File: src/rtl/hub75_scan_ctrl.sv
// rtl/hub75_scan_ctrl.sv - HUB75 LED panel row scan controller.
// Shifts one row of columns, blanks, latches, displays for on_time cycles, then advances the scan row.
module hub75_scan_ctrl #(
  parameter int COLS         = 64,
  parameter int HALF_ROWS    = 32,
  parameter int BLANK_CYCLES = 2,
  localparam int CW = $clog2(COLS),
  localparam int RW = $clog2(HALF_ROWS)
) (
  input  logic          clk,
  input  logic          rst,
  input  logic          enable,
  input  logic [15:0]   on_time,
  output logic [CW-1:0] col,
  output logic [RW-1:0] scan_row,
  output logic          rd_en,
  output logic          data_strobe,
  output logic          panel_clk,
  output logic          panel_lat,
  output logic          panel_oe_n,
  output logic [RW-1:0] addr_out,
  output logic          frame_done,
  output logic          busy
);

  typedef enum logic [2:0] {
    IDLE, SHIFT, TAIL, BLANK_PRE, LATCH, DISPLAY, BLANK_POST
  } state_t;

  localparam logic [15:0]   BLANK_LOAD = 16'(BLANK_CYCLES - 1);
  localparam logic [CW-1:0] LAST_COL   = CW'(COLS - 1);
  localparam logic [RW-1:0] LAST_ROW   = RW'(HALF_ROWS - 1);

  state_t        state_q, state_d;
  logic          ph_q, ph_d;
  logic [CW-1:0] col_q, col_d;
  logic [RW-1:0] row_q, row_d;
  logic [RW-1:0] addr_q, addr_d;
  logic [15:0]   cnt_q, cnt_d;
  logic          rd_en_q, rd_en_d;
  logic          data_strobe_q, data_strobe_d;
  logic          panel_clk_q, panel_clk_d;
  logic          panel_lat_q, panel_lat_d;
  logic          panel_oe_n_q, panel_oe_n_d;
  logic          frame_done_q, frame_done_d;
  logic          busy_q, busy_d;

  // cnt_q holds the cycles remaining in the current blank/display phase after this one.
  always_comb begin
    state_d = state_q;
    ph_d    = ph_q;
    col_d   = col_q;
    row_d   = row_q;
    addr_d  = addr_q;
    cnt_d   = cnt_q;
    case (state_q)
      IDLE: begin
        if (enable) begin
          state_d = SHIFT;
          ph_d    = 1'b0;
          col_d   = '0;
        end
      end
      SHIFT: begin
        ph_d = ~ph_q;
        if (ph_q) begin
          if (col_q == LAST_COL) state_d = TAIL;
          else                   col_d   = col_q + 1'b1;
        end
      end
      TAIL: begin
        state_d = BLANK_PRE;
        cnt_d   = BLANK_LOAD;
      end
      BLANK_PRE: begin
        if (cnt_q == '0) begin
          state_d = LATCH;
          cnt_d   = on_time;
          addr_d  = row_q;
        end else begin
          cnt_d = cnt_q - 16'd1;
        end
      end
      LATCH, DISPLAY: begin
        if (cnt_q == '0) begin
          state_d = BLANK_POST;
          cnt_d   = BLANK_LOAD;
        end else begin
          state_d = DISPLAY;
          cnt_d   = cnt_q - 16'd1;
        end
      end
      BLANK_POST: begin
        if (cnt_q == '0) begin
          row_d   = (row_q == LAST_ROW) ? '0 : row_q + 1'b1;
          col_d   = '0;
          ph_d    = 1'b0;
          state_d = enable ? SHIFT : IDLE;
        end else begin
          cnt_d = cnt_q - 16'd1;
        end
      end
      default: state_d = IDLE;
    endcase
  end

  // Outputs are decoded from the next state so every pin is a flop aligned with its state.
  always_comb begin
    rd_en_d       = (state_d == SHIFT) && !ph_d;
    data_strobe_d = (state_d == SHIFT) && ph_d;
    panel_clk_d   = ((state_d == SHIFT) && !ph_d && (col_d != '0)) || (state_d == TAIL);
    panel_lat_d   = (state_d == LATCH);
    panel_oe_n_d  = (state_d != DISPLAY);
    busy_d        = (state_d != IDLE);
    frame_done_d  = (row_q == LAST_ROW) && (cnt_d == '0) &&
                    ((state_d == LATCH) || (state_d == DISPLAY));
  end

  always_ff @(posedge clk or negedge rst) begin
    if (!rst) begin
      state_q       <= IDLE;
      ph_q          <= 1'b0;
      col_q         <= '0;
      row_q         <= '0;
      addr_q        <= '0;
      cnt_q         <= '0;
      rd_en_q       <= 1'b0;
      data_strobe_q <= 1'b0;
      panel_clk_q   <= 1'b0;
      panel_lat_q   <= 1'b0;
      panel_oe_n_q  <= 1'b1;
      frame_done_q  <= 1'b0;
      busy_q        <= 1'b0;
    end else begin
      state_q       <= state_d;
      ph_q          <= ph_d;
      col_q         <= col_d;
      row_q         <= row_d;
      addr_q        <= addr_d;
      cnt_q         <= cnt_d;
      rd_en_q       <= rd_en_d;
      data_strobe_q <= data_strobe_d;
      panel_clk_q   <= panel_clk_d;
      panel_lat_q   <= panel_lat_d;
      panel_oe_n_q  <= panel_oe_n_d;
      frame_done_q  <= frame_done_d;
      busy_q        <= busy_d;
    end
  end

  assign col         = col_q;
  assign scan_row    = row_q;
  assign addr_out    = addr_q;
  assign rd_en       = rd_en_q;
  assign data_strobe = data_strobe_q;
  assign panel_clk   = panel_clk_q;
  assign panel_lat   = panel_lat_q;
  assign panel_oe_n  = panel_oe_n_q;
  assign frame_done  = frame_done_q;
  assign busy        = busy_q;

endmodule
File: config.mk
export PLATFORM = asap7
export DESIGN_NAME = hub75_scan_ctrl
export DESIGN_NICKNAME = d
export VERILOG_FILES = /design/src/rtl/hub75_scan_ctrl.sv
export SDC_FILE = /design/constraint.sdc
export NUM_CORES = 1
export LEC_CHECK = 0
export BUFFER_PORTS_ARGS = -buffer_cell BUFx4_ASAP7_75t_R
export CAP_MARGIN = 20
export CORE_MARGIN = 1
export CORE_UTILIZATION = 30
export CORNER = TC
export DETAILED_ROUTE_END_ITERATION = 8
export GPL_ROUTABILITY_DRIVEN = 0
export GPL_TIMING_DRIVEN = 0
export HOLD_SLACK_MARGIN = 8.0
export PLACE_DENSITY = 0.59
export SYNTH_ARGS = -nofsm -noshare
export SYNTH_HDL_FRONTEND = slang
export SYNTH_SLANG_ARGS = --single-unit
File: constraint.sdc
# times in ps, capacitances in fF
create_clock -name clk -period 400 [get_ports clk]
set_clock_uncertainty 5 [all_clocks]
set_input_delay 80 -clock clk [delete_from_list [all_inputs] [get_ports clk]]
set_output_delay 80 -clock clk [all_outputs]
set_load 1 [all_outputs]
File: asap7_excerpts/config.mk
# From asap7/config.mk (excerpt)
# A value set with ?= is a default, which the design's own settings replace.
export DONT_USE_CELLS          = *x1p*_ASAP7* *xp*_ASAP7*
export DONT_USE_CELLS          += SDF* ICG*
export IO_PLACER_H             ?= M4
export IO_PLACER_V             ?= M5
export PLACE_DENSITY ?= 0.60
export MIN_ROUTING_LAYER       ?= M2
export MIN_CLK_ROUTING_LAYER   ?= M4
export MAX_ROUTING_LAYER       ?= M7
File: asap7_excerpts/tech.lef
# From asap7/lef/asap7_tech_1x_201209.lef (excerpt)
LAYER M1
  TYPE ROUTING ;
  DIRECTION VERTICAL ;
  PITCH 0.036 ;
  WIDTH 0.018 ;
END M1
LAYER M2
  TYPE ROUTING ;
  DIRECTION HORIZONTAL ;
  WIDTH 0.018 ;
  PITCH 0.045 0.036 ;
END M2
LAYER M3
  TYPE ROUTING ;
  DIRECTION VERTICAL ;
  PITCH 0.036 ;
  WIDTH 0.018 ;
END M3
LAYER M4
  TYPE ROUTING ;
  DIRECTION HORIZONTAL ;
  PITCH 0.048 ;
  WIDTH 0.024 ;
END M4
LAYER M5
  TYPE ROUTING ;
  DIRECTION VERTICAL ;
  PITCH 0.048 ;
  WIDTH 0.024 ;
END M5
LAYER M6
  TYPE ROUTING ;
  DIRECTION HORIZONTAL ;
  PITCH 0.064 ;
  WIDTH 0.032 ;
END M6
LAYER M7
  TYPE ROUTING ;
  DIRECTION VERTICAL ;
  PITCH 0.064 ;
  WIDTH 0.032 ;
  TYPE ROUTING ;
  DIRECTION VERTICAL ;
END M7
# From asap7/lef/asap7sc7p5t_28_R_1x_220121a.lef (excerpt)
SITE asap7sc7p5t
  CLASS CORE ;
  SIZE 0.054 BY 0.270 ;
END asap7sc7p5t
File: asap7_excerpts/setRC.tcl
# From asap7/setRC.tcl (excerpt)
# Resistance in kohm and capacitance in fF, per um of wire. Final timing uses extracted values instead.
set_layer_rc -layer M2 -resistance 4.62311E-02 -capacitance 1.84542E-01
set_layer_rc -layer M3 -resistance 3.63251E-02 -capacitance 1.53955E-01
set_layer_rc -layer M4 -resistance 2.03083E-02 -capacitance 1.89434E-01
set_layer_rc -layer M5 -resistance 1.93005E-02 -capacitance 1.71593E-01
set_layer_rc -layer M6 -resistance 1.18619E-02 -capacitance 1.76146E-01
set_layer_rc -layer M7 -resistance 1.25311E-02 -capacitance 1.47030E-01
set_wire_rc -signal -resistance 3.23151E-02 -capacitance 1.73323E-01
set_wire_rc -clock -resistance 5.13971E-02 -capacitance 1.44549E-01
File: asap7_excerpts/cells.lib
/* Parts of the Liberty data used for synthesis and timing (excerpt, values as in the source).
   Cells: for some kinds of gate, the type with the most total area after synthesis of run 1. It
   also covers part of the worst setup path after layout of run 1. Delay tables are given for some
   arcs of that path. All files have the units and conditions of the first. Other cells, attributes
   and tables are omitted. */
/* asap7/lib/NLDM/asap7sc7p5t_INVBUF_RVT_TT_nldm_220122.lib.gz */
library (asap7sc7p5t_INVBUF_RVT_TT_nldm_211120) {
  delay_model : table_lookup;
  capacitive_load_unit (1,ff);
  leakage_power_unit : "1pW";
  time_unit : "1ps";
  voltage_unit : "1V";
  input_threshold_pct_fall : 50;
  input_threshold_pct_rise : 50;
  nom_temperature : 25;
  nom_voltage : 0.7;
  output_threshold_pct_fall : 50;
  output_threshold_pct_rise : 50;
  slew_lower_threshold_pct_fall : 10;
  slew_lower_threshold_pct_rise : 10;
  slew_upper_threshold_pct_fall : 90;
  slew_upper_threshold_pct_rise : 90;
  operating_conditions (PVT_0P7V_25C) {
    process : 1;
    temperature : 25;
    voltage : 0.7;
  }
  cell (INVx1_ASAP7_75t_R) {
    area : 0.04374;
    leakage_power () {
      value : 51.1588;
    }
    pin (Y) {
      direction : output;
      function : "!A";
    }
    pin (A) {
      direction : input;
      capacitance : 0.619928;
      rise_capacitance : 0.619928;
      fall_capacitance : 0.619647;
    }
  }
}
/* asap7/lib/NLDM/asap7sc7p5t_OA_RVT_TT_nldm_211120.lib.gz */
library (asap7sc7p5t_OA_RVT_TT_nldm_211120) {
  cell (OA21x2_ASAP7_75t_R) {
    area : 0.10206;
    leakage_power () {
      value : 177.822;
    }
    pin (Y) {
      direction : output;
      function : "(A1 * B) + (A2 * B)";
    }
    pin (A1) {
      direction : input;
      capacitance : 0.554684;
      rise_capacitance : 0.547145;
      fall_capacitance : 0.554684;
    }
    pin (A2) {
      direction : input;
      capacitance : 0.584891;
      rise_capacitance : 0.583924;
      fall_capacitance : 0.584891;
    }
    pin (B) {
      direction : input;
      capacitance : 0.572654;
      rise_capacitance : 0.572654;
      fall_capacitance : 0.565111;
    }
  }
}
/* asap7/lib/NLDM/asap7sc7p5t_SEQ_RVT_TT_nldm_220123.lib */
library (asap7sc7p5t_SEQ_RVT_TT_nldm_220123) {
  cell (DFFASRHQNx1_ASAP7_75t_R) {
    area : 0.37908;
    leakage_power () {
      value : 288.555;
    }
    pin (QN) {
      direction : output;
      function : "IQN";
    }
    pin (CLK) {
      direction : input;
      capacitance : 0.462899;
      rise_capacitance : 0.462899;
      fall_capacitance : 0.461096;
    }
    pin (D) {
      direction : input;
      capacitance : 0.561679;
      rise_capacitance : 0.561679;
      fall_capacitance : 0.558755;
    }
    pin (RESETN) {
      direction : input;
      capacitance : 0.73979;
      rise_capacitance : 0.73979;
      fall_capacitance : 0.737324;
    }
    pin (SETN) {
      direction : input;
      capacitance : 1.07945;
      rise_capacitance : 1.07724;
      fall_capacitance : 1.07945;
    }
    ff (IQN,IQNN) {
      clear : "!SETN";
      clocked_on : "CLK";
      next_state : "!D";
      preset : "!RESETN";
    }
  }
}
/* asap7/lib/NLDM/asap7sc7p5t_SIMPLE_RVT_TT_nldm_211120.lib.gz */
library (asap7sc7p5t_SIMPLE_RVT_TT_nldm_211120) {
  lu_table_template (delay_template_7x7_x1) {
    variable_1 : input_net_transition;
    variable_2 : total_output_net_capacitance;
  }
  cell (AND3x1_ASAP7_75t_R) {
    area : 0.08748;
    leakage_power () {
      value : 100.76;
    }
    pin (Y) {
      direction : output;
      function : "(A * B * C)";
    }
    pin (A) {
      direction : input;
      capacitance : 0.589755;
      rise_capacitance : 0.589102;
      fall_capacitance : 0.589755;
    }
    pin (B) {
      direction : input;
      capacitance : 0.553015;
      rise_capacitance : 0.553015;
      fall_capacitance : 0.541101;
    }
    pin (C) {
      direction : input;
      capacitance : 0.55229;
      rise_capacitance : 0.55229;
      fall_capacitance : 0.539277;
    }
  }
  cell (AND4x2_ASAP7_75t_R) {
    area : 0.11664;
    pin (Y) {
      direction : output;
      function : "(A * B * C * D)";
      timing () {
        related_pin : "B";
        timing_sense : positive_unate;
        timing_type : combinational;
        cell_rise (delay_template_7x7_x1) {
          index_1 ("5, 10, 20, 40, 80, 160, 320");
          index_2 ("1.44, 2.88, 5.76, 11.52, 23.04, 46.08, 92.16");
          values ( \
            "34.2603, 38.9979, 46.6861, 59.7203, 83.4373, 129.367, 220.669", \
            "35.3562, 40.0818, 47.7807, 60.8208, 84.5404, 130.483, 221.77", \
            "37.5603, 42.3004, 49.9744, 63.0118, 86.7342, 132.664, 223.964", \
            "42.3381, 47.066, 54.6744, 67.7017, 91.4397, 137.38, 228.681", \
            "49.8737, 54.7035, 62.5484, 75.7512, 99.5903, 145.544, 236.857", \
            "61.0516, 66.0175, 74.0394, 87.3898, 111.277, 157.624, 248.915", \
            "77.1802, 82.6442, 90.9704, 104.506, 128.449, 174.698, 266.473" \
          );
        }
      }
    }
    pin (A) {
      direction : input;
      capacitance : 0.594102;
      rise_capacitance : 0.593134;
      fall_capacitance : 0.594102;
    }
    pin (B) {
      direction : input;
      capacitance : 0.551155;
      rise_capacitance : 0.551155;
      fall_capacitance : 0.540222;
    }
    pin (C) {
      direction : input;
      capacitance : 0.548683;
      rise_capacitance : 0.548683;
      fall_capacitance : 0.536434;
    }
    pin (D) {
      direction : input;
      capacitance : 0.565816;
      rise_capacitance : 0.565816;
      fall_capacitance : 0.553128;
    }
  }
  cell (NAND2x1_ASAP7_75t_R) {
    area : 0.08748;
    pin (Y) {
      direction : output;
      function : "(!A) + (!B)";
      timing () {
        related_pin : "B";
        timing_sense : negative_unate;
        timing_type : combinational;
        cell_rise (delay_template_7x7_x1) {
          index_1 ("5, 10, 20, 40, 80, 160, 320");
          index_2 ("0.72, 1.44, 2.88, 5.76, 11.52, 23.04, 46.08");
          values ( \
            "8.419, 11.4826, 17.3441, 28.825, 51.5979, 97.0323, 187.847", \
            "10.162, 13.1686, 19.0423, 30.5922, 53.3917, 98.8044, 189.635", \
            "13.3084, 16.7799, 22.6515, 34.1504, 57.0868, 102.469, 193.251", \
            "17.7759, 22.5123, 29.8862, 41.8162, 64.6018, 110.272, 200.694", \
            "24.1527, 30.6965, 40.686, 55.8825, 79.3889, 124.63, 215.237", \
            "33.4962, 42.2914, 56.0224, 77.1194, 108.249, 155.287, 246.146", \
            "47.5216, 58.9688, 78.0247, 106.629, 149.89, 212.137, 307.112" \
          );
        }
      }
    }
    pin (A) {
      direction : input;
      capacitance : 0.990183;
      rise_capacitance : 0.990183;
      fall_capacitance : 0.953971;
    }
    pin (B) {
      direction : input;
      capacitance : 0.990331;
      rise_capacitance : 0.988843;
      fall_capacitance : 0.990331;
    }
  }
}
-- Cells and area after synthesis of run 1, for the excerpt's cell types
- instances and area (cell type ; count ; area (sq um)):
    DFFASRHQNx1 ; 43 ; 16.300
    INVx1 ; 60 ; 2.624
    OA21x2 ; 20 ; 2.041
    AND3x1 ; 23 ; 2.012
    NAND2x1 ; 20 ; 1.750
    AND4x2 ; 2 ; 0.233
    types not in the excerpt (30) ; 146 ; 16.388
    all cells ; 314 ; 41.349

-- Cell delays on the worst setup path of the routed design of run 1
With extracted wires. A load is pins plus wire; the timer also models wire resistance, so a delay can differ from the table's value at that load.
- kind: register -> register
- launch clock arrival: 58.3 ps
- arc by arc (cell type ; arc ; transitions ; wire delay to the input (ps) ; input transition (ps) ; output load (fF) ; arc delay (ps)):
    DFFASRHQNx1 ; CLK to QN ; rise to rise ; 0.0 ; 27.2 ; 4.06 ; 77.6
    AND5x2 ; C to Y ; rise to rise ; 0.6 ; 51.1 ; 7.46 ; 59.9
    AND4x2 ; B to Y ; rise to rise ; 1.7 ; 45.0 ; 4.97 ; 53.2
    NAND2x1 ; B to Y ; rise to fall ; 0.6 ; 33.8 ; 2.59 ; 20.2
    OR4x1 ; D to Y ; fall to fall ; 0.4 ; 25.1 ; 0.68 ; 40.2
    BUFx3 ; A to Y ; fall to fall ; 0.0 ; 13.6 ; 6.92 ; 26.7
    NAND2x1 ; B to Y ; fall to rise ; 0.3 ; 20.9 ; 3.31 ; 24.4
    OA21x2 ; A2 to Y ; rise to rise ; 0.4 ; 37.6 ; 1.48 ; 29.9
    AND4x1 ; D to Y ; rise to rise ; 0.1 ; 13.5 ; 0.79 ; 31.4
- data arrival time: 426.3 ps
- required time: 437.1 ps
- path slack: 10.9 ps

==> results of run 1 <==
## per-stage QoR
stage          instance area (um^2)  setup WS [ps]  cells
4_1_cts                        50.9           3.54    491
5_1_grt                        51.2           2.83    495
2_1_floorplan                  43.2           36.6    356
3_5_place_dp                   49.9           6.06    483
3_3_place_gp                   49.9           5.34    483
6_report                       51.2           10.9    495
## per-layer routing
layer / global-route usage (%) / up-vias / routed length [um]
M3: 11.5 / 178 / 439
M2: 14.2 / 1839 / 378
M6: 0 / 0 / 0
M5: 1.35 / 0 / 20
M4: 2.19 / 22 / 90
M7: 0 / - / 0
M1: - / 1218 / -
## cell type report
class,count,area [um^2]
fill,659,84.2
multi-input combinational,196,21.3
sequential,43,16.3
timing repair buffer,45,4.53
inverter,60,2.62
tap,86,2.51
tie,43,1.88
buffer,14,1.12
clock buffer,5,0.510
clock inverter,3,0.481
## cell usage after synthesis, drive strengths merged
cell | number | area share (%)
AOI21 | 6 | 1.7
AOI221 | 4 | 2.0
AND2 | 14 | 3.0
AND4 | 8 | 2.0
AO211 | 2 | 1.1
DFFASRHQN | 43 | 39
AOI22 | 3 | 1.1
OAI22 | 2 | 0.71
AO21 | 21 | 4.4
OA211 | 9 | 2.5
AO22 | 3 | 0.95
OR5 | 5 | 1.4
AND3 | 23 | 4.9
OA21 | 20 | 4.9
NOR2 | 9 | 1.9
AND5 | 4 | 1.6
OAI21 | 8 | 2.3
MAJ | 1 | 0.32
INV | 60 | 6.3
XNOR2 | 8 | 3.1
BUF | 14 | 2.7
AOI211 | 2 | 0.85
OR2 | 4 | 0.85
OR4 | 4 | 0.99
TIEHI | 1 | 0.11
AO32 | 4 | 1.1
OA31 | 2 | 1.1
OR3 | 8 | 1.7
NAND2 | 21 | 4.6
NAND3 | 1 | 0.39
## logic make-up (layout without fill, tap and decap cells)
group | count (synthesis) | count (layout) | synth area share (%)
AOI/OAI and AO/OA | 86 | 86 | 24.7
xor gates and xnor gates | 8 | 8 | 3.14
adders and majority gates | 1 | 1 | 0.317
buffers and inverters | 74 | 127 | 9.06
DFF | 43 | 43 | 39.4
other | 1 | 43 | 0.106
and+or+nand+nor | 101 | 101 | 23.2
## repair_timing
action                     4_1_cts  5_1_grt
resized for setup                0        1
setup buffers                    0        4
setup endpoints to repair        0        2
## registers in the layout, indices dropped and copies added (netlist names), 3 cells and up
signal,flops
addr_out,5
scan_row,5
col,6
cnt_q,16
state_q,3
## worst paths after layout
| check | to | slack (ps) |
|---|---|---|
| worst max-delay path | rd_en | 11 |
| worst min-delay path | col[3] | 29 |
| worst max register to register | rd_en | 11 |
| worst min register to register | cnt_q[6] | 62 |
| min in group clk | cnt_q[14] | 41 |
| max in group asynchronous | panel_oe_n | 307 |
## power breakdown
| group | total, W | internal, W | switching, W |
|---|---|---|---|
| clock | 0.0000757 | 0.0000269 | 0.0000488 |
| combinational | 0.0000766 | 0.0000408 | 0.0000358 |
| sequential | 0.000114 | 0.000104 | 0.0000104 |
## worst reg2reg max path, stage by stage (launching register included)
cell and delay (ps):
DFFASRHQNx1 78, AND5x2 61, AND4x2 55, NAND2x1 21, OR4x1 41, BUFx3 27, NAND2x1 25, OA21x2 30
AND4x1 32
==> metrics.cfg, run 1 <==
[final_layout]
fin_nets=427
final_common_cell=INVx1
drive_above_1_share_pct=32.0
area_growth_pct=23.9
antenna_cells=0
postLayoutCoreUtil_pct=37.8
final_cell_mix=INVx1 (60), BUFx4 (46), DFFASRHQNx1 (43), TIEHIx1 (43), AND3x1 (22)

[setup_path]
end_kind=flop
crit_chain=AND5x2 -> AND4x2 -> NAND2x1 -> OR4x1 -> BUFx3 -> NAND2x1 -> OA21x2 -> AND4x1
start_kind=flop
crit_family=simple AND/OR/NAND/NOR gates
path_common_cell=NAND2x1
arrival_ps=426
worstSetupPathType=reg2reg
rr_startpoint=cnt_q[2]
cp.required_ps=437
setup.worst_path.start=cnt_q[2]
path_buf_inv=1
path_depth=8
critPathMaxFanout=8
critPathMaxStageDelay_ps=78
slowest_stage=DFFASRHQNx1
reg2regPathDepth=8

[sta]
setup_viol=0
worst_pin_slew_ps=111
max_slew_margin_pct=65.4
finalMaxSlewViolations=0
finalCriticalPeriod_ps=389
final.setup.tns_ps=0
hold_viol=0
post-route-period-util_pct=97.3
max_freq_ghz=2.57
rsz0062_at_grt=no
fin_hold_ws_ps=28.8

[global_route]
grt_start_max_net_pins=44
gr-usage-all-layers_pct=6.00
grt_pass1_wl_um=1470
grt_overflow_total=0
grt_pass1_vias=2954

[place]
numPortBuffers=41
detailed_place_hpwl_um=695

[detailed_routing]
routed_wl_um=928
drt_pass1_iterations=2
viasPerCell=6.58
wl_per_cell_um=1.87
drtIter0Drc=47
drc=0
detail-route-antenna-nets=0
vias=3257

[yosys]
synth_cells=314
seq_area_frac_synth_pct=39.4
syn-cell-area_um2=41.3
yosys_register_bits=43
ys_types=36
yosysWarnings=1
avgSynthCellArea_um2=0.132

[clock_network]
root_buffer=BUFx4
h-tree-depth=2
cts.sinks=43
cts_hold_buffers=0
tritoncts=built
clkTransAtPathRegs_ps=27
clk_path_buf_depth=2
worstSkewPairLatency_ps=60
numCtsBuffers=5

[power_and_ir_drop]
p_leak_nw=43.9
powerDensity_mw_per_mm2=5200
total_power_w=0.000267
peakVddDrop_mv=1.84

[die]
die_w_um=13.7
fp.dieH_um=13.7
pin_count=42
dieArea_um2=189
core_region_area_um2=135
rows=43
initial_utilization_pct=30.5

[flow_run]
cap_viol_max_count=0

[outcome]
outcome=finished clean

[hold_path]
hp-class=in2async

Note: power is estimated with default switching activity, not from simulation.
==> run 2: changes to the inputs <==
--- a/config.mk
+++ b/config.mk
@@ -5,6 +5,7 @@
 export SDC_FILE = /design/constraint.sdc
 export NUM_CORES = 1
 export LEC_CHECK = 0
+export ABC_AREA = 1
 export BUFFER_PORTS_ARGS = -buffer_cell BUFx4_ASAP7_75t_R
 export CAP_MARGIN = 20
 export CORE_MARGIN = 1
@@ -15,6 +16,7 @@
 export GPL_TIMING_DRIVEN = 0
 export HOLD_SLACK_MARGIN = 8.0
 export PLACE_DENSITY = 0.59
+export SLEW_MARGIN = 20
 export SYNTH_ARGS = -nofsm -noshare
 export SYNTH_HDL_FRONTEND = slang
 export SYNTH_SLANG_ARGS = --single-unit
==> run 2 against run 1 <==
Net effect: clock power grew 7.8%; sequential power is essentially flat; non-clock buffer count shrank 13; final area grew 6.7%; worst setup slack gained 11 ps; cell count grew 5.3%; sequential share of layout area shrank 2.0 points; sequential cell count is the same; global-route usage shrank 0.46 points; die area grew 7.8%; register-to-register slack gained 11 ps; power grew 1.8%; critical path type unchanged; critical endpoint is now frame_done; largest power group unchanged; highest routed layer unchanged.
==> metrics.cfg, run 2 <==
[sta]
finalMaxSlewViolations=0  ; unchanged
rsz0062_at_grt=no
timing.final.ws_setup_ps=22.2  ; +11.3 ps
finalCriticalPeriod_ps=378  ; -11.3 ps
max_freq_ghz=2.65  ; +3.0%
setup_viol=0  ; unchanged
post-route-period-util_pct=94.5  ; -2.8 points
hold_viol=0  ; unchanged
worst_pin_slew_ps=114  ; +3.40 ps
max_slew_margin_pct=64.4  ; -1.1 points
final.setup.tns_ps=0  ; unchanged

[clock_network]
root_buffer=BUFx4
worstSkewPairLatency_ps=59  ; about the same
postCtsSetupBuffers=0  ; unchanged
tritoncts=built
clk_path_buf_depth=2  ; unchanged
numCtsBuffers=5  ; unchanged
cts.sinks=43  ; unchanged
clkTransAtPathRegs_ps=28  ; about the same
h-tree-depth=2  ; unchanged
cts_hold_buffers=0  ; unchanged
post_cts_resize_count=0  ; unchanged

[yosys]
synth_cells=340  ; +8.3%
syn-cell-area_um2=45.2  ; +9.2%
yosysWarnings=1  ; unchanged
yosys_register_bits=43  ; unchanged
synth-xor-area-share_pct=4.26  ; +1.1 points
seq_area_frac_synth_pct=36.1  ; -3.3 points
synth_comb_area_leader=simple AND/OR/NAND/NOR gates
yosys-top-cells-area=DFFASRHQNx1 (36%), NAND2x1 (7.7%), NOR2x1 (6.8%)
avgSynthCellArea_um2=0.133  ; +0.85%
synth_top_area_share_pct=36.1  ; -3.3 points
ys_top_cells_by_count=INVx1 (60), DFFASRHQNx1 (43), NAND2x1 (40), NOR2x1 (35), OAI21x1 (25)
synth_top_cell_by_area=DFFASRHQNx1
yosys.area_share.adder_pct=0  ; -0.32 points
postSynth.asyncResetShare_pct=100  ; unchanged
ys.flop_type=DFFASRHQNx1
synth_compound_area_share_pct=18.7  ; -6.1 points
ys_types=31  ; -14%
yosys.area_share.simple_pct=33.7  ; +11 points
yosysMostFrequentCell=INVx1

[setup_path]
end_kind=flop
crit_chain=INVx1 -> NOR2x1 -> NAND2x2 -> NAND2x2 -> OAI21x1 -> INVx1 -> OAI21x1 -> NAND2x2 -> NOR3x2 -> NAND3x2 -> NOR3x2
critPathMaxStageDelay_ps=88  ; +10 ps
cp.required_ps=449  ; +11 ps
path_common_cell=NAND2x2
slowest_stage=DFFASRHQNx1
arrival_ps=426  ; about the same
start_kind=flop
critPathMaxFanout=7  ; -1
worstSetupPathType=reg2reg

[final_layout]
fin_area_um2=54.7  ; +6.7%
area_growth_pct=21.1
fillers=776  ; +18%
antenna_cells=0  ; unchanged
fin_nets=449  ; +5.2%
layout.cells.non_filler=521  ; +5.3%
final_common_cell=INVx1
largest_reg_flops=16  ; unchanged
drive_above_1_share_pct=26.0  ; -6.0 points
postLayoutCoreUtil_pct=36.9  ; -0.95 points
final_cell_mix=INVx1 (60), BUFx4 (46), DFFASRHQNx1 (43), TIEHIx1 (43), NAND2x1 (40)
top_register=cnt_q

[place]
placed_area_um2=53.8  ; +7.9%
dp_worst_setup_slack_ps=25.0  ; +19.0 ps
placed_cells=513  ; +6.2%
detailed_place_hpwl_um=720  ; +3.5%
numPortBuffers=41  ; unchanged

[detailed_routing]
wl_per_cell_um=1.71  ; -9.0%
drc=0  ; unchanged
routed_wl_um=889  ; -4.2%
drtIter0Drc=36  ; -23%
viasPerCell=5.84  ; -11%
detail-route-antenna-nets=0  ; unchanged
drt_pass1_iterations=4  ; +2
vias=3045  ; -6.5%

[outcome]
outcome=finished clean

[power_and_ir_drop]
p_leak_nw=45.2  ; +2.9%
powerDensity_mw_per_mm2=4960  ; -4.7%
peakVddDrop_mv=1.77  ; -3.7%

[die]
die_w_um=14.3  ; +3.8%
initial_utilization_pct=30.5  ; -0.082 points
dieArea_um2=204  ; +7.8%
pin_count=42  ; unchanged
core_region_area_um2=148  ; +9.5%
rows=45  ; +4.7%
fp.dieH_um=14.3  ; +3.8%

[global_route]
grt_start_max_net_pins=44  ; unchanged
gr-usage-all-layers_pct=5.54  ; -0.46 points
grt_overflow_total=0  ; unchanged
grt_pass1_wl_um=1460  ; -0.20%
grt_pass1_vias=3025  ; +2.4%

[hold_path]
hp-class=in2async

[flow_run]
cap_viol_max_count=0  ; unchanged

## run 2: changes by cell type after synthesis, sizes merged, moves of 9 or more
cell,change
OA211,-9
BUF,-9
NOR3,+9
AOI21,+12
OAI21,+17
XOR2,+11
NOR2,+33
NAND2,+30
AND3,-16
OA21,-18
## run 2: layer usage
metal,track usage (%),up-vias,routed length [um]
M1,-,1205,-
M2,12.6,1684,370
M3,11.2,122,442
M4,1.64,34,50
M5,1.41,0,25
M6,0,0,0
M7,0,-,0
## run 2: power by group
part	internal, W	switching, W
Sequential	0.000107	0.00000828
Combinational	0.0000390	0.0000354
Clock	0.0000358	0.0000458
Total	0.000182	0.0000895
## run 2: critical path, delay by kind of cell (launching register included)
family                 cells  cell delay, ps
buffers and inverters      2              50
AND/OR/NAND/NOR            7             179
AO/OA/AOI/OAI              2              45
flip-flops                 1              88
## run 2: kinds of logic after synthesis
kind of cell / Yosys count
and+or+nand+nor: 142
AOI/OAI and AO/OA: 74
buffers and inverters: 68
DFF: 43
xor gates and xnor gates: 12
other: 1
## run 2: path summary, 6_finish.rpt
path	startpoint	endpoint	slack (ps)	cells past startpoint
setup / recovery	state_q[0]	frame_done	22	11
hold / removal	rst	col[5]	29	1
setup reg to reg	state_q[0]	frame_done	22	11
hold reg to reg	col[5]	col[5]	56	1
max in group asynchronous	rst	panel_oe_n	298	1
min in group clk	on_time[7]	cnt_q[7]	44	3
## run 2: final cells by class
type | count | area, um^2 | area share, %
plain buffers | 5 | 0.408 | 0.746
clock buffers | 6 | 0.714 | 1.31
clock inverters | 2 | 0.175 | 0.320
inverters | 63 | 2.81 | 5.15
multi-input cells | 228 | 25.6 | 46.8
flip-flops and latches | 43 | 16.3 | 29.8
well taps | 90 | 2.62 | 4.80
tie cells | 43 | 1.88 | 3.44
repair buffers | 41 | 4.18 | 7.65
## run 2: per-stage QoR
step           total power [W]  hold slack, ps
2_1_floorplan         0.000162            48.3
3_3_place_gp          0.000193            56.4
3_5_place_dp          0.000193            56.9
4_1_cts               0.000274            32.2
5_1_grt               0.000282            29.9
6_report              0.000271            28.6
==> run 3: changes to the inputs <==
--- a/config.mk
+++ b/config.mk
@@ -15,7 +15,7 @@
 export GPL_ROUTABILITY_DRIVEN = 0
 export GPL_TIMING_DRIVEN = 0
 export HOLD_SLACK_MARGIN = 8.0
-export PLACE_DENSITY = 0.59
+export PLACE_DENSITY = 0.56
 export SLEW_MARGIN = 20
 export SYNTH_ARGS = -nofsm -noshare
 export SYNTH_HDL_FRONTEND = slang
==> run 3 against run 2 <==
Net effect: cell count grew 0.38%; fmax shrank 1.3%; register-to-register slack lost 5 ps; first-iteration DRC count grew to 2.5 times the previous value; worst setup slack lost 5.1 ps; critical path depth shrank 1; via count grew 2.0%; non-clock buffer count grew 2; sequential power is essentially flat; combinational power is essentially flat; largest cell class unchanged; largest power group unchanged.
==> metrics.cfg, run 3 (synthesis results as in run 2) <==
[place]
detailed_place_hpwl_um=730  ; +1.4%
placed_area_um2=53.8  ; unchanged
numPortBuffers=41  ; unchanged
dp_worst_setup_slack_ps=20.9  ; -4.11 ps

[power_and_ir_drop]
powerDensity_mw_per_mm2=4960  ; about the same
total_power_w=0.000272  ; +0.32%
p_leak_nw=45.6  ; +0.92%
peakVddDrop_mv=1.48  ; -16%

[final_layout]
area_growth_pct=21.5
final_common_cell=INVx1
fin_nets=451  ; +0.45%
top_register=cnt_q
largest_reg_flops=16  ; unchanged
regArea_um2=16.3  ; unchanged
drive_above_1_share_pct=26.3  ; +0.34 points
final_cell_mix=INVx1 (60), BUFx4 (46), DFFASRHQNx1 (43), TIEHIx1 (43), NAND2x1 (40)
antenna_cells=0  ; unchanged
multi_input_area_um2=25.6  ; unchanged
fillers=778  ; +0.26%
fin_area_um2=54.9  ; +0.32%

[setup_path]
worstSetupPathType=reg2reg
path_buf_inv=0  ; -2
slowest_stage=DFFASRHQNx1
crit_family=simple AND/OR/NAND/NOR gates
start_kind=flop
arrival_ps=434  ; +8 ps
end_kind=flop
crit_chain=NAND2x2 -> NOR2x2 -> NAND2x2 -> NOR2x2 -> NAND2x1 -> AOI21x1 -> NAND2x1 -> NOR3x2 -> NAND3x2 -> NOR3x2
critPathMaxStageDelay_ps=80  ; -8 ps
path_depth=10  ; -1
critPathMaxFanout=9  ; +2
reg2regPathDepth=10  ; -1
cp.required_ps=451  ; +2 ps

[clock_network]
h-tree-depth=2  ; unchanged
tritoncts=built
worstSkewPairLatency_ps=59  ; about the same
post_cts_resize_count=0  ; unchanged
root_buffer=BUFx4
clkTransAtPathRegs_ps=28  ; about the same
clk_path_buf_depth=2  ; unchanged
numCtsBuffers=5  ; unchanged
cts.sinks=43  ; unchanged

[detailed_routing]
m3_length_um=483  ; +9.3%
drtIter0Drc=90  ; +150%
wl_m4_um=52  ; +4.0%
vias=3105  ; +2.0%
wl_per_cell_um=1.79  ; +5.1%
viasPerCell=5.94  ; +1.6%
detail-route-antenna-nets=0  ; unchanged
routedLengthm2_um=371  ; +0.27%
drc=0  ; unchanged
routed_wl_um=938  ; +5.5%
drt_pass1_iterations=2  ; -2

[global_route]
grt_overflow_total=0  ; unchanged
gr-usage-all-layers_pct=5.80  ; +0.26 points
grt_pass1_wl_um=1510  ; +3.1%
grt_pass1_vias=3063  ; +1.3%
grt_start_max_net_pins=44  ; unchanged

[die]
initial_utilization_pct=30.5  ; unchanged
pin_count=42  ; unchanged
rows=45  ; unchanged
fp.dieH_um=14.3  ; unchanged
core_region_area_um2=148  ; unchanged
dieArea_um2=204  ; unchanged
die_w_um=14.3  ; unchanged

[flow_run]
cap_viol_max_count=0  ; unchanged

[sta]
finalCriticalPeriod_ps=383  ; +5.14 ps
max_slew_margin_pct=60.7  ; -3.7 points
rsz0062_at_grt=no
worst_pin_slew_ps=126  ; +11.7 ps
final.setup.tns_ps=0  ; unchanged
hold_viol=0  ; unchanged
finalMaxSlewViolations=0  ; unchanged
setup_viol=0  ; unchanged
timing.final.ws_setup_ps=17.0  ; -5.14 ps
post-route-period-util_pct=95.7  ; +1.3 points
max_freq_ghz=2.61  ; -1.3%

[hold_path]
hp-class=in2async

[outcome]
outcome=finished clean

## run 3: path summary, 6_finish.rpt
kind / from / end / slack, ps
max in group asynchronous: rst / panel_oe_n / 289
worst max register to register: cnt_q[0] / frame_done / 17
min in group clk: on_time[14] / cnt_q[14] / 45
worst min-delay path: rst / cnt_q[12] / 30
worst max-delay path: cnt_q[0] / frame_done / 17
worst min register to register: col[5] / col[5] / 56
## run 3: metrics by stage
step           std cells  hold WS (ps)  utilization (%)
3_3_place_gp         513          56.5             36.3
3_5_place_dp         513          56.4             36.3
5_1_grt              523          34.6             37.0
4_1_cts              521          33.8             36.9
6_report             523          30.3             37.0
2_1_floorplan        382          48.3                -
## run 3: area by class of cell
class	instances	area share, %
multi-input combinational	228	46.6
sequential	43	29.7
timing repair buffer	43	7.95
inverter	63	5.13
tap	90	4.78
tie	43	3.43
clock buffer	6	1.30
buffer	5	0.744
clock inverter	2	0.319
## run 3: timing repair
item                                    4_1_cts  5_1_grt
endpoints found under the setup margin        0        1
hold buffers                                  0        0
setup buffers                                 0        2
## run 3: report_power, final
part           switching (W)  internal (W)  leakage (nW)
logic              0.0000357     0.0000391          37.4
registers         0.00000783      0.000107          7.02
clock network      0.0000468     0.0000358          1.11
total              0.0000903      0.000182          45.6
## run 3: worst reg2reg max path: cells and delay by family, from the launching register on
kind | cells | stage delay (ps)
simple gates | 9 | 279
flops | 1 | 80
compound gates | 1 | 16
## run 3: layer usage
metal / vias up / global-route usage [%] / part of all wire [%]
M5: 0 / 1.97 / 3.2
M3: 120 / 12.3 / 51
M1: 1208 / - / -
M4: 34 / 1.36 / 5.5
M6: 0 / 0 / 0
M2: 1743 / 12.4 / 40
M7: - / 0 / 0
